===== config.mk =====
export PLATFORM = asap7
export DESIGN_NAME = round_combiner
export DESIGN_NICKNAME = d
export VERILOG_FILES = /design/src/rtl/round_combiner.sv
export SDC_FILE = /design/constraint.sdc
export NUM_CORES = 1
export LEC_CHECK = 0
export ABC_AREA = 1
export BUFFER_PORTS_ARGS = -buffer_cell BUFx2_ASAP7_75t_R
export CAP_MARGIN = 5
export CORE_ASPECT_RATIO = 0.5
export CORE_MARGIN = 3
export CORE_UTILIZATION = 54
export CORNER = BC
export CTS_BUF_LIST = BUFx4_ASAP7_75t_R BUFx8_ASAP7_75t_R
export DETAILED_ROUTE_END_ITERATION = 7
export PLACE_DENSITY_LB_ADDON = 0.08
export SLEW_MARGIN = 20
export SYNTH_ARGS = -nofsm -noshare
export SYNTH_HDL_FRONTEND = slang
export SYNTH_SLANG_ARGS = --single-unit

===== constraint.sdc =====
# times in ps, capacitances in fF
create_clock -name clk -period 195 [get_ports clk]
set_clock_uncertainty 5 [all_clocks]
set_input_delay 0 -clock clk [delete_from_list [all_inputs] [get_ports clk]]
set_output_delay 0 -clock clk [all_outputs]
set_load 2 [all_outputs]

===== src/rtl/round_combiner.sv =====
// ============================================================================
//  Module   : round_combiner
//  Purpose  : Counts Feistel rounds, applies the final L/R swap (optionally the
//             DES IP^-1 remap when ROUND_COMBINER_FP_EN is defined) and queues
//             completed 64-bit blocks for a valid/ready consumer.
//  Revision : 1.0 - initial release
// ============================================================================
`default_nettype none

module round_combiner #(
    parameter int NUM_ROUNDS = 16,
    parameter int FIFO_DEPTH = 2
) (
    input  logic        clk,
    input  logic        n_rst,
    input  logic        clear,
    input  logic [31:0] left_block,
    input  logic [31:0] right_block,
    input  logic        round_valid,
    output logic        in_ready,
    output logic [63:0] data_out,
    output logic        data_valid,
    input  logic        out_ready,
    output logic [5:0]  round_count,
    output logic        block_done
);

    localparam int          c_PTR_W = (FIFO_DEPTH > 1) ? $clog2(FIFO_DEPTH) : 1;
    localparam logic [5:0]  c_LAST  = 6'(NUM_ROUNDS - 1);
    localparam logic [c_PTR_W:0] c_FULL = (c_PTR_W + 1)'(FIFO_DEPTH);

    logic [5:0]         r_round_count;
    logic [c_PTR_W-1:0] r_wr_ptr;
    logic [c_PTR_W-1:0] r_rd_ptr;
    logic [c_PTR_W:0]   r_count;
    logic [63:0]        r_hold;
    logic               r_block_done;
    logic [63:0]        r_mem [FIFO_DEPTH];

    logic               w_last;
    logic               w_full;
    logic               w_empty;
    logic               w_accept;
    logic               w_push;
    logic               w_pop;
    logic [63:0]        w_swapped;
    logic [63:0]        w_push_data;

    assign w_last   = (r_round_count == c_LAST);
    assign w_full   = (r_count == c_FULL);
    assign w_empty  = (r_count == '0);

    // Stall only when the block-completing round has nowhere to go.
    assign in_ready = !(w_last && w_full);

    assign w_accept = round_valid && in_ready && !clear;
    assign w_push   = w_accept && w_last;
    assign w_pop    = !w_empty && out_ready && !clear;

    assign w_swapped = {right_block, left_block};

`ifdef ROUND_COMBINER_FP_EN
    // IP^-1 as a pure wire remap; source bit index follows the DES FP table
    // (1-based, bit 1 = MSB), whose columns alternate between the 40.. and 8..
    // sequences and step down by one per row.
    for (genvar gi = 0; gi < 64; gi++) begin : g_fp
        localparam int c_ROW = gi / 8;
        localparam int c_COL = gi % 8;
        localparam int c_SRC = (((c_COL % 2) == 0) ? 40 : 8) - c_ROW + 8 * (c_COL / 2);
        assign w_push_data[63-gi] = w_swapped[64-c_SRC];
    end
`else
    assign w_push_data = w_swapped;
`endif

    always_ff @(posedge clk or negedge n_rst) begin
        if (!n_rst) begin
            r_round_count <= '0;
            r_wr_ptr      <= '0;
            r_rd_ptr      <= '0;
            r_count       <= '0;
            r_hold        <= '0;
            r_block_done  <= 1'b0;
        end else if (clear) begin
            r_round_count <= '0;
            r_wr_ptr      <= '0;
            r_rd_ptr      <= '0;
            r_count       <= '0;
            r_hold        <= '0;
            r_block_done  <= 1'b0;
        end else begin
            r_block_done <= w_push;
            if (w_accept) begin
                r_round_count <= w_last ? 6'd0 : r_round_count + 6'd1;
            end
            if (w_push) begin
                r_wr_ptr <= r_wr_ptr + 1'b1;
            end
            if (w_pop) begin
                r_rd_ptr <= r_rd_ptr + 1'b1;
                r_hold   <= r_mem[r_rd_ptr];
            end
            case ({w_push, w_pop})
                2'b10:   r_count <= r_count + 1'b1;
                2'b01:   r_count <= r_count - 1'b1;
                default: r_count <= r_count;
            endcase
        end
    end

    // Storage needs no reset: occupancy gates every read.
    always_ff @(posedge clk) begin
        if (w_push) begin
            r_mem[r_wr_ptr] <= w_push_data;
        end
    end

    // When drained, the last popped head is held instead of a stale slot.
    assign data_out    = w_empty ? r_hold : r_mem[r_rd_ptr];
    assign data_valid  = !w_empty;
    assign round_count = r_round_count;
    assign block_done  = r_block_done;

endmodule

`default_nettype wire


; Word-level counts from Yosys, hierarchy flattened
; Memories as Yosys holds them, arrays and structs flattened.
; Index checks and enable logic that the tools add are counted.
[word_totals]
register_bits = 75
latch_bits = 0
ram_bits = 128
romBits = 0
in_bits = 69
out_inout_bits = 73
word_cells = 45
n_memories = 1
[classes]
n_addsub = 5
multipliers = 0
n_div = 0
order_cmp = 0
n_eq_ne = 4
n_shift = 0
mux = 15
bitwise = 0
n_reduce_logical = 14
[mem_list]
columns = name, words, width, rd, rd_clocked_by_memory_dff, wr, line_no
row1 = r_mem, 2, 64, 1, 0, 1, 38  ; logic [63:0] r_mem [FIFO_DEPTH];
[ops]
columns = cell, n
row1 = $mux W64, 3
row2 = $mux W6, 3
row3 = $mux W1, 7
row4 = $add A6 B1 Y6 const B, 1
row5 = $eq A6 B4 Y1 const B, 1
row6 = $logic_and A1 B1 Y1, 6
row7 = $reduce_bool A2 Y1, 3
row8 = $eq A2 B2 Y1 const B, 2
row9 = $pmux W2 S2, 1
row10 = $logic_not A1 Y1, 3
row11 = $reduce_bool A3 Y1, 1
row12 = $add A1 B1 Y1 const B, 2
row13 = $add A2 B1 Y2 const B, 1
row14 = $eq A2 B1 Y1 const B, 1
row15 = $logic_not A2 Y1, 1
row16 = $mux W2, 1
row17 = $sub A2 B1 Y2 const B, 1

; Longest topological paths before layout
; Gate-level depths: netlist (run 1).
[depth]
ltp_word = 9
depth_mapped = 9
mapped_depth_nobuf = 8

; Worst setup path before layout (run 1)
; No wires, ideal clock.
[synth_timing]
path_kind = reg2reg
from = reg r_round_count[0] (netlist: round_count[0])
to = mem r_mem[0][10]
setup_time_ps = 15.0
arrival_ps = 190.6
t_required_ps = 175.0
path_slack_ps = -15.7
stages_incl_launch_ff = 10
path_buffers = 2
period_less_slack_ps = 210.7
path_cell_list = DFFASRHQNx1 -> NOR2x2 -> NAND2x2 -> NOR2x2 -> NAND3x2 -> NOR2x2 -> BUFx12f -> BUFx12f -> NOR2x1 -> AO21x2
[synth_between]
elab_chain_len = 8
[synth_lines]
columns = item, line_no
row1 = start: declaration, 32  ; logic [5:0] r_round_count;
row2 = start signal: assignment, 94  ; r_round_count <= w_last ? 6'd0 : r_round_count + 6'd1;
row3 = $eq A6 B4 Y1 *, 49  ; assign w_last = (r_round_count == c_LAST);
row4 = $logic_and A1 B1 Y1, 54  ; assign in_ready = !(w_last && w_full);
row5 = $logic_not A1 Y1, 54
row6 = $logic_and A1 B1 Y1 (2 in a row), 56  ; assign w_accept = round_valid && in_ready && !clear;
row7 = $logic_and A1 B1 Y1 *, 57  ; assign w_push = w_accept && w_last;
row8 = $mux W1 *, 113  ; if (w_push) begin
row9 = $mux W1 (implied by the code) *, 114  ; r_mem[r_wr_ptr] <= w_push_data;
row10 = end: declaration, 38
; Mark *: on every way between the ends. The rest lies on a longest branch, timed or not.

; Worst setup path after layout (run 1)
[layout_timing]
from = reg r_rd_ptr
to = out data_out[58]
[layout_between]
elab_chain_len = 2
[layout_lines]
columns = item, line_no
row1 = start: declaration, 34  ; logic [c_PTR_W-1:0] r_rd_ptr;
row2 = start signal: assignment, 100  ; r_rd_ptr <= r_rd_ptr + 1'b1;
row3 = $mem_v2 Z2 W64, --
row4 = $mux W64, 119  ; assign data_out = w_empty ? r_hold : r_mem[r_rd_ptr];
row5 = end: declaration, 21  ; output logic [63:0] data_out,
; No other way between the ends.

==> run summary, run 1 <==
Clock Latency Late Sink = 62 ps
worst min-delay path class = in -> reg
crit-path max cell delay = 43 ps
Post-DP HPWL = 2.26 mm
CP Buf/Inv Count = 4
Final #Nets = 1771
synth cell count leaders = 200 x NOR2x1, 142 x INVx1, 128 x DFFHQNx1, 107 x AO21x2, 90 x AO21x1
Mapped Area = 144 um2
DRT iter0 DRCs = 204
# rows = 41
vias = 11800
Max Slew Vio Count = 0
flops & latches, synth = 203
Synth Instances = 1046
WL/cell = 2.14 um
Worst Tran Pin Value = 66.7 ps
vias in the first global route = 10700
CP Launch Type = register
DR top layer = M5
Post-Route WL = 3.86 mm
sequential fraction of the synthesis area = 45.8%
post-synthesis async set-or-reset flop share = 36.9%
Synth cell types = 28
Root Buffer = BUFx8
FF-to-FF path depth = 10
post-route cell area = 215 um2
maxcap violations = 0
Min-Delay Endpoint = round_count[3]$_DFFE_PN0P_
die width = 29.1 um
Area contributors post-synth = DFFHQNx1 26%, DFFASRHQNx1 20%, NOR2x1 12%
GP Congestion = 0.540
Syn Area/Cell = 0.137 um2
Clock Sinks = 203
main combinational cell family by area after synthesis = compound AO/OA/AOI/OAI gates
Non-Filler Instances = 1799
share of layout cells above drive strength 1 = 58.5%
post-synthesis compound-gate area fraction = 25.2%
chip height = 17.5 um
worst r2r dst = r_mem[0][33]$_DFFE_PP_
slowest stage cell on the critical path = DFFASRHQNx1
pin count of the biggest net entering global routing = 37
starting density of the core = 56.4%
drt first pass iters = 4
CTS tree = built
Worst EP arrival = 234 ps
placed cell count = 1360
overall fraction of global-route tracks in use = 7.97%
ys flop type = DFFHQNx1
port bufs = 141
R2R Setup Slk = -21 ps
CTS buffer count = 22
fin util = 84.3%
gr ovfl total = 0
final-report hold violation count = 0
hold depth = 6
Tmin final = 239 ps
Area after DPL = 162 um2
Critical Path Fanout Max = 28
crit end category = output port
M3 wire length = 1.94 mm
Peak Freq = 4180 MHz
antenna viol nets, final = 0
first-pass GRT wire length = 5.33 mm
leakage power = 149 nW
Slew HR = 79.2%
drt via density = 6.58
Setup Viol. Count Final = 233
I/O pins = 142
most common cell in the synthesized netlist = NOR2x1
HP Start = round_valid
Max IR drop VDD = 11.3 mV
htree depth = 1
failing checks = negative setup slack
post-synthesis xor/xnor area fraction = 0.335%
Clock transition at path regs = 14 ps
RSZ-0062 raised after global routing = yes
delay-heaviest family, CP = buffers and inverters
share of the clock period used by the worst path = 123%
CP Class = reg -> out
die area = 509 um2
filler cell count = 977
reg2reg start = round_count[2]$_DFFE_PN0P_
WHS = 1.63 ps
area delta synth->final = 49.6%
PD cells = 27400 nW/um2
post-synthesis simple-gate area fraction = 18.1%
# DRC = 0
core area = 255 um2
crit path cell chain = BUFx6f > BUFx10 > NAND2x2 > OA21x2 > INVx1 > AO21x1 > BUFx2
CP required = 190 ps
post-synthesis adder-cell area fraction = 0%
M2 wire length = 1.27 mm
Ant. Diodes = 0
biggest area consumer among synthesized cells = DFFHQNx1
area share of the largest cell type after synthesis = 26.0%
M4 WL = 412 um
setup ws final = -44.0 ps
Longest Clk Path Bufs = 3
outcome = finished, violations left
Synthesis Warnings = 1
## cells in the final DEF, fill, tap and decap left out
cell / n
BUFx4f: 16
INVx2: 6
AND2x2: 4
BUFx6f: 31
OAI21x1: 3
NOR2x2: 124
BUFx24: 1
NOR3x1: 1
XOR2x2: 3
OA21x2: 67
BUFx10: 1
OAI22x1: 66
OR2x2: 1
NAND3x2: 2
INVx3: 1
BUFx8: 29
BUFx16f: 1
BUFx2: 450
AOI21x1: 3
NAND2x1: 49
AO21x1: 90
AOI211x1: 1
BUFx4: 13
AO32x1: 1
NOR2x1: 81
BUFx12f: 48
AO21x2: 108
TIEHIx1: 75
INVx1: 139
BUFx3: 75
NOR3x2: 1
DFFHQNx1: 128
NAND2x2: 22
DFFASRHQNx1: 75
NAND3x1: 1
## metrics by stage
stage,setup TNS [ps],power [mW],worst slack (ps)
6_report,-3802,5.88,-44.0
5_1_grt,-5399,6.06,-51.1
4_1_cts,-2761,5.77,-35.0
3_5_place_dp,-260,4.02,-5.87
3_3_place_gp,-161,4.01,-4.50
2_1_floorplan,-1602,3.30,-14.9
## where the power goes
group | switching, mW | internal [mW] | leakage, nW | total, mW
registers | 0.134 | 1.63 | 23.8 | 1.76
logic | 1.35 | 1.43 | 121 | 2.78
clock network | 0.569 | 0.769 | 5.10 | 1.34
total | 2.05 | 3.83 | 149 | 5.88
## kinds of logic after synthesis
group | Yosys count
DFF | 203
other | 1
and+or+nand+nor | 286
buffers and inverters | 215
xor gates and xnor gates | 3
AOI/OAI and AO/OA | 338
## timing repair
action / in CTS / in global routing
pin swaps: 11 / 18
setup endpoints to repair: 89 / 243
hold buffers: 288 / 47
setup buffers: 19 / 17
cloned: 15 / 17
gates resized for setup: 116 / 194
hold endpoints to repair: 278 / 91
## sequential cells by signal, indices dropped and copies added, names as in the netlist
signal       cells
block_done       1
r_mem          128
r_hold          64
r_rd_ptr         1
r_count          2
r_wr_ptr         1
round_count      6
## routing by layer
| metal | global-route usage (%) | vias to the layer above |
|---|---|---|
| M1 | - | 4583 |
| M2 | 16.3 | 6404 |
| M3 | 16.8 | 690 |
| M4 | 2.81 | 164 |
| M5 | 2.80 | 0 |
| M6 | 0 | 0 |
| M7 | 0 | - |
## how the worst max path moves through the flow
stage | startpoint | to | cells after the start
global placement | round_count[1]$_DFFE_PN0P_ | r_mem[1][7]$_DFFE_PP_ | 9
global route | r_count[1]$_DFFE_PN0P_ | data_out[26] | 7
CTS | r_rd_ptr$_DFFE_PN0P_ | data_out[40] | 8
finish | r_rd_ptr$_DFFE_PN0P_ | data_out[58] | 7
floorplan | round_count[2]$_DFFE_PN0P_ | r_mem[0][10]$_DFFE_PP_ | 9
detailed placement | round_count[1]$_DFFE_PN0P_ | r_mem[1][7]$_DFFE_PP_ | 9
## worst reg2reg max path, stage by stage, from the launching register on
cell         delay [ps]
DFFASRHQNx1          49
NOR2x2               15
NAND2x2              13
NOR2x2               12
NAND3x2              17
NOR2x2               15
BUFx6f               20
BUFx12f              15
BUFx12f              25
NOR2x2                9
AO21x2               12
## cell type report
type	instances	area [um2]	area share (%)
multi-input combinational	628	71.1	33.1
tie	75	3.28	1.53
clock inverter	2	0.131	0.0611
sequential	203	65.8	30.6
clock buffer	37	5.89	2.74
inverter	144	6.37	2.97
tap	82	2.39	1.11
timing repair buffer	628	59.8	27.9
Power figures use the tool's default switching activity.
==> inputs of run 2 (changes only) <==
--- a/config.mk
+++ b/config.mk
@@ -14,6 +14,7 @@
 export CORNER = BC
 export CTS_BUF_LIST = BUFx4_ASAP7_75t_R BUFx8_ASAP7_75t_R
 export DETAILED_ROUTE_END_ITERATION = 7
+export MAX_ROUTING_LAYER = M5
 export PLACE_DENSITY_LB_ADDON = 0.08
 export SLEW_MARGIN = 20
 export SYNTH_ARGS = -nofsm -noshare
==> run summary, run 2 (same netlist as run 1, synthesis figures left out) <==
htree depth = 1
failing checks = negative setup slack
Final #Nets = 1770
Worst Tran Pin Value = 67.3 ps
pin count of the biggest net entering global routing = 37
Slew HR = 79.0%
final-report hold violation count = 0
WL/cell = 2.16 um
chip height = 17.5 um
share of the clock period used by the worst path = 120%
leakage power = 148 nW
overall fraction of global-route tracks in use = 11.1%
Longest Clk Path Bufs = 3
RSZ-0062 raised after global routing = yes
Peak Freq = 4290 MHz
gr ovfl total = 0
CTS buffer count = 21
GP Congestion = 0.588
Area after DPL = 162 um2
total power = 5.72 mW
placed cell count = 1359
Clock Sinks = 203
drt first pass iters = 4
Clock Latency Late Sink = 62 ps
share of layout cells above drive strength 1 = 57.9%
die width = 29.1 um
Setup Viol. Count Final = 190
CP Launch Type = register
fin util = 83.7%
core area = 255 um2
PD cells = 26800 nW/um2
antenna viol nets, final = 0
Post-Route WL = 3.89 mm
CP required = 190 ps
Clock transition at path regs = 13 ps
Most flops, register = r_mem
maxcap violations = 0
CP Class = reg -> out
Worst EP arrival = 228 ps
starting density of the core = 56.4%
area delta synth->final = 48.5%
setup ws final = -38.2 ps
Max IR drop VDD = 10.4 mV
worst min-delay path class = in -> reg
Tmin final = 233 ps
first-pass GRT wire length = 5.62 mm
Non-Filler Instances = 1798
commonest non-fill, non-tap cell in the layout = BUFx2
Ant. Diodes = 0
Max Slew Vio Count = 0
Root Buffer = BUFx8
vias in the first global route = 10900
max FFs per register = 128
# rows = 41
Critical Path Fanout Max = 6
CTS tree = built
vias = 11700
WHS = 3.08 ps
die area = 509 um2
crit end category = output port
post-route cell area = 213 um2
drt via density = 6.50
DRT iter0 DRCs = 240
commonest non-fill, non-tap cells in the layout = 453 x BUFx2, 141 x INVx1, 128 x DFFHQNx1, 125 x NOR2x2, 109 x AO21x2
outcome = finished, violations left
port bufs = 141
Post-DP HPWL = 2.28 mm
# DRC = 0
I/O pins = 142
-- run 2: routing by layer --
layer  global-route usage (%)  up-vias  wire (um)
M1                          -     4581          -
M2                       16.7     6300       1230
M3                       19.0      658       2050
M4                       2.80      145        419
M5                       2.51        0        194
M6                          -        0          0
M7                          -        -          0
-- run 2: through the flow --
stage	TNS, ps	worst slack (ps)
3_5_place_dp	-1018	-12.9
3_3_place_gp	-532	-8.54
4_1_cts	-3836	-37.0
6_report	-3422	-38.2
2_1_floorplan	-1602	-14.9
5_1_grt	-4793	-48.2
-- run 2: final timing paths --
path | slack, ps | startpoint | depth (start not counted) | to
setup / recovery | -38 | r_rd_ptr$_DFFE_PN0P_ | 8 | data_out[41]
hold / removal | 3 | round_valid | 6 | block_done$_DFF_PN0_
setup reg to reg | -19 | round_count[1]$_DFFE_PN0P_ | 10 | r_mem[1][8]$_DFFE_PP_
hold reg to reg | 36 | r_hold[4]$_DFFE_PN0P_ | 1 | r_hold[4]$_DFFE_PN0P_
max in group asynchronous | 148 | n_rst | 7 | r_hold[35]$_DFFE_PN0P_
min in group asynchronous | 6 | n_rst | 7 | round_count[2]$_DFFE_PN0P_
-- run 2: worst max-delay path, cell delays in order, from the launching register on --
cell	delay, ps
DFFASRHQNx1	42
BUFx6f	18
BUFx12f	14
BUFx12f	19
NAND2x2	7
OA21x2	18
INVx1	6
AO21x1	18
BUFx3	16
-- run 2: final cells by class --
cell class	instances	area, um2
fillers	1006	41.4
inverters	144	6.36
flip-flops and latches	203	65.8
multi-input cells	628	70.7
repair buffers	628	59.4
clock buffers	35	5.18
tie cells	75	3.28
clock inverters	3	0.175
well taps	82	2.39
-- run 2: what timing repair did --
action,in CTS,in global routing
resized for setup,235,70
setup buffers,22,19
hold buffers,291,45
hold endpoints to repair,270,89
pin swaps,6,13
setup endpoints to repair,189,245
cloned,28,4
-- run 2: where the power goes --
group	total [mW]	switching (mW)	leakage [nW]	internal, mW
Clock	1.23	0.556	4.44	0.670
Sequential	1.76	0.132	23.8	1.63
Combinational	2.73	1.34	120	1.40
Total	5.72	2.02	148	3.70
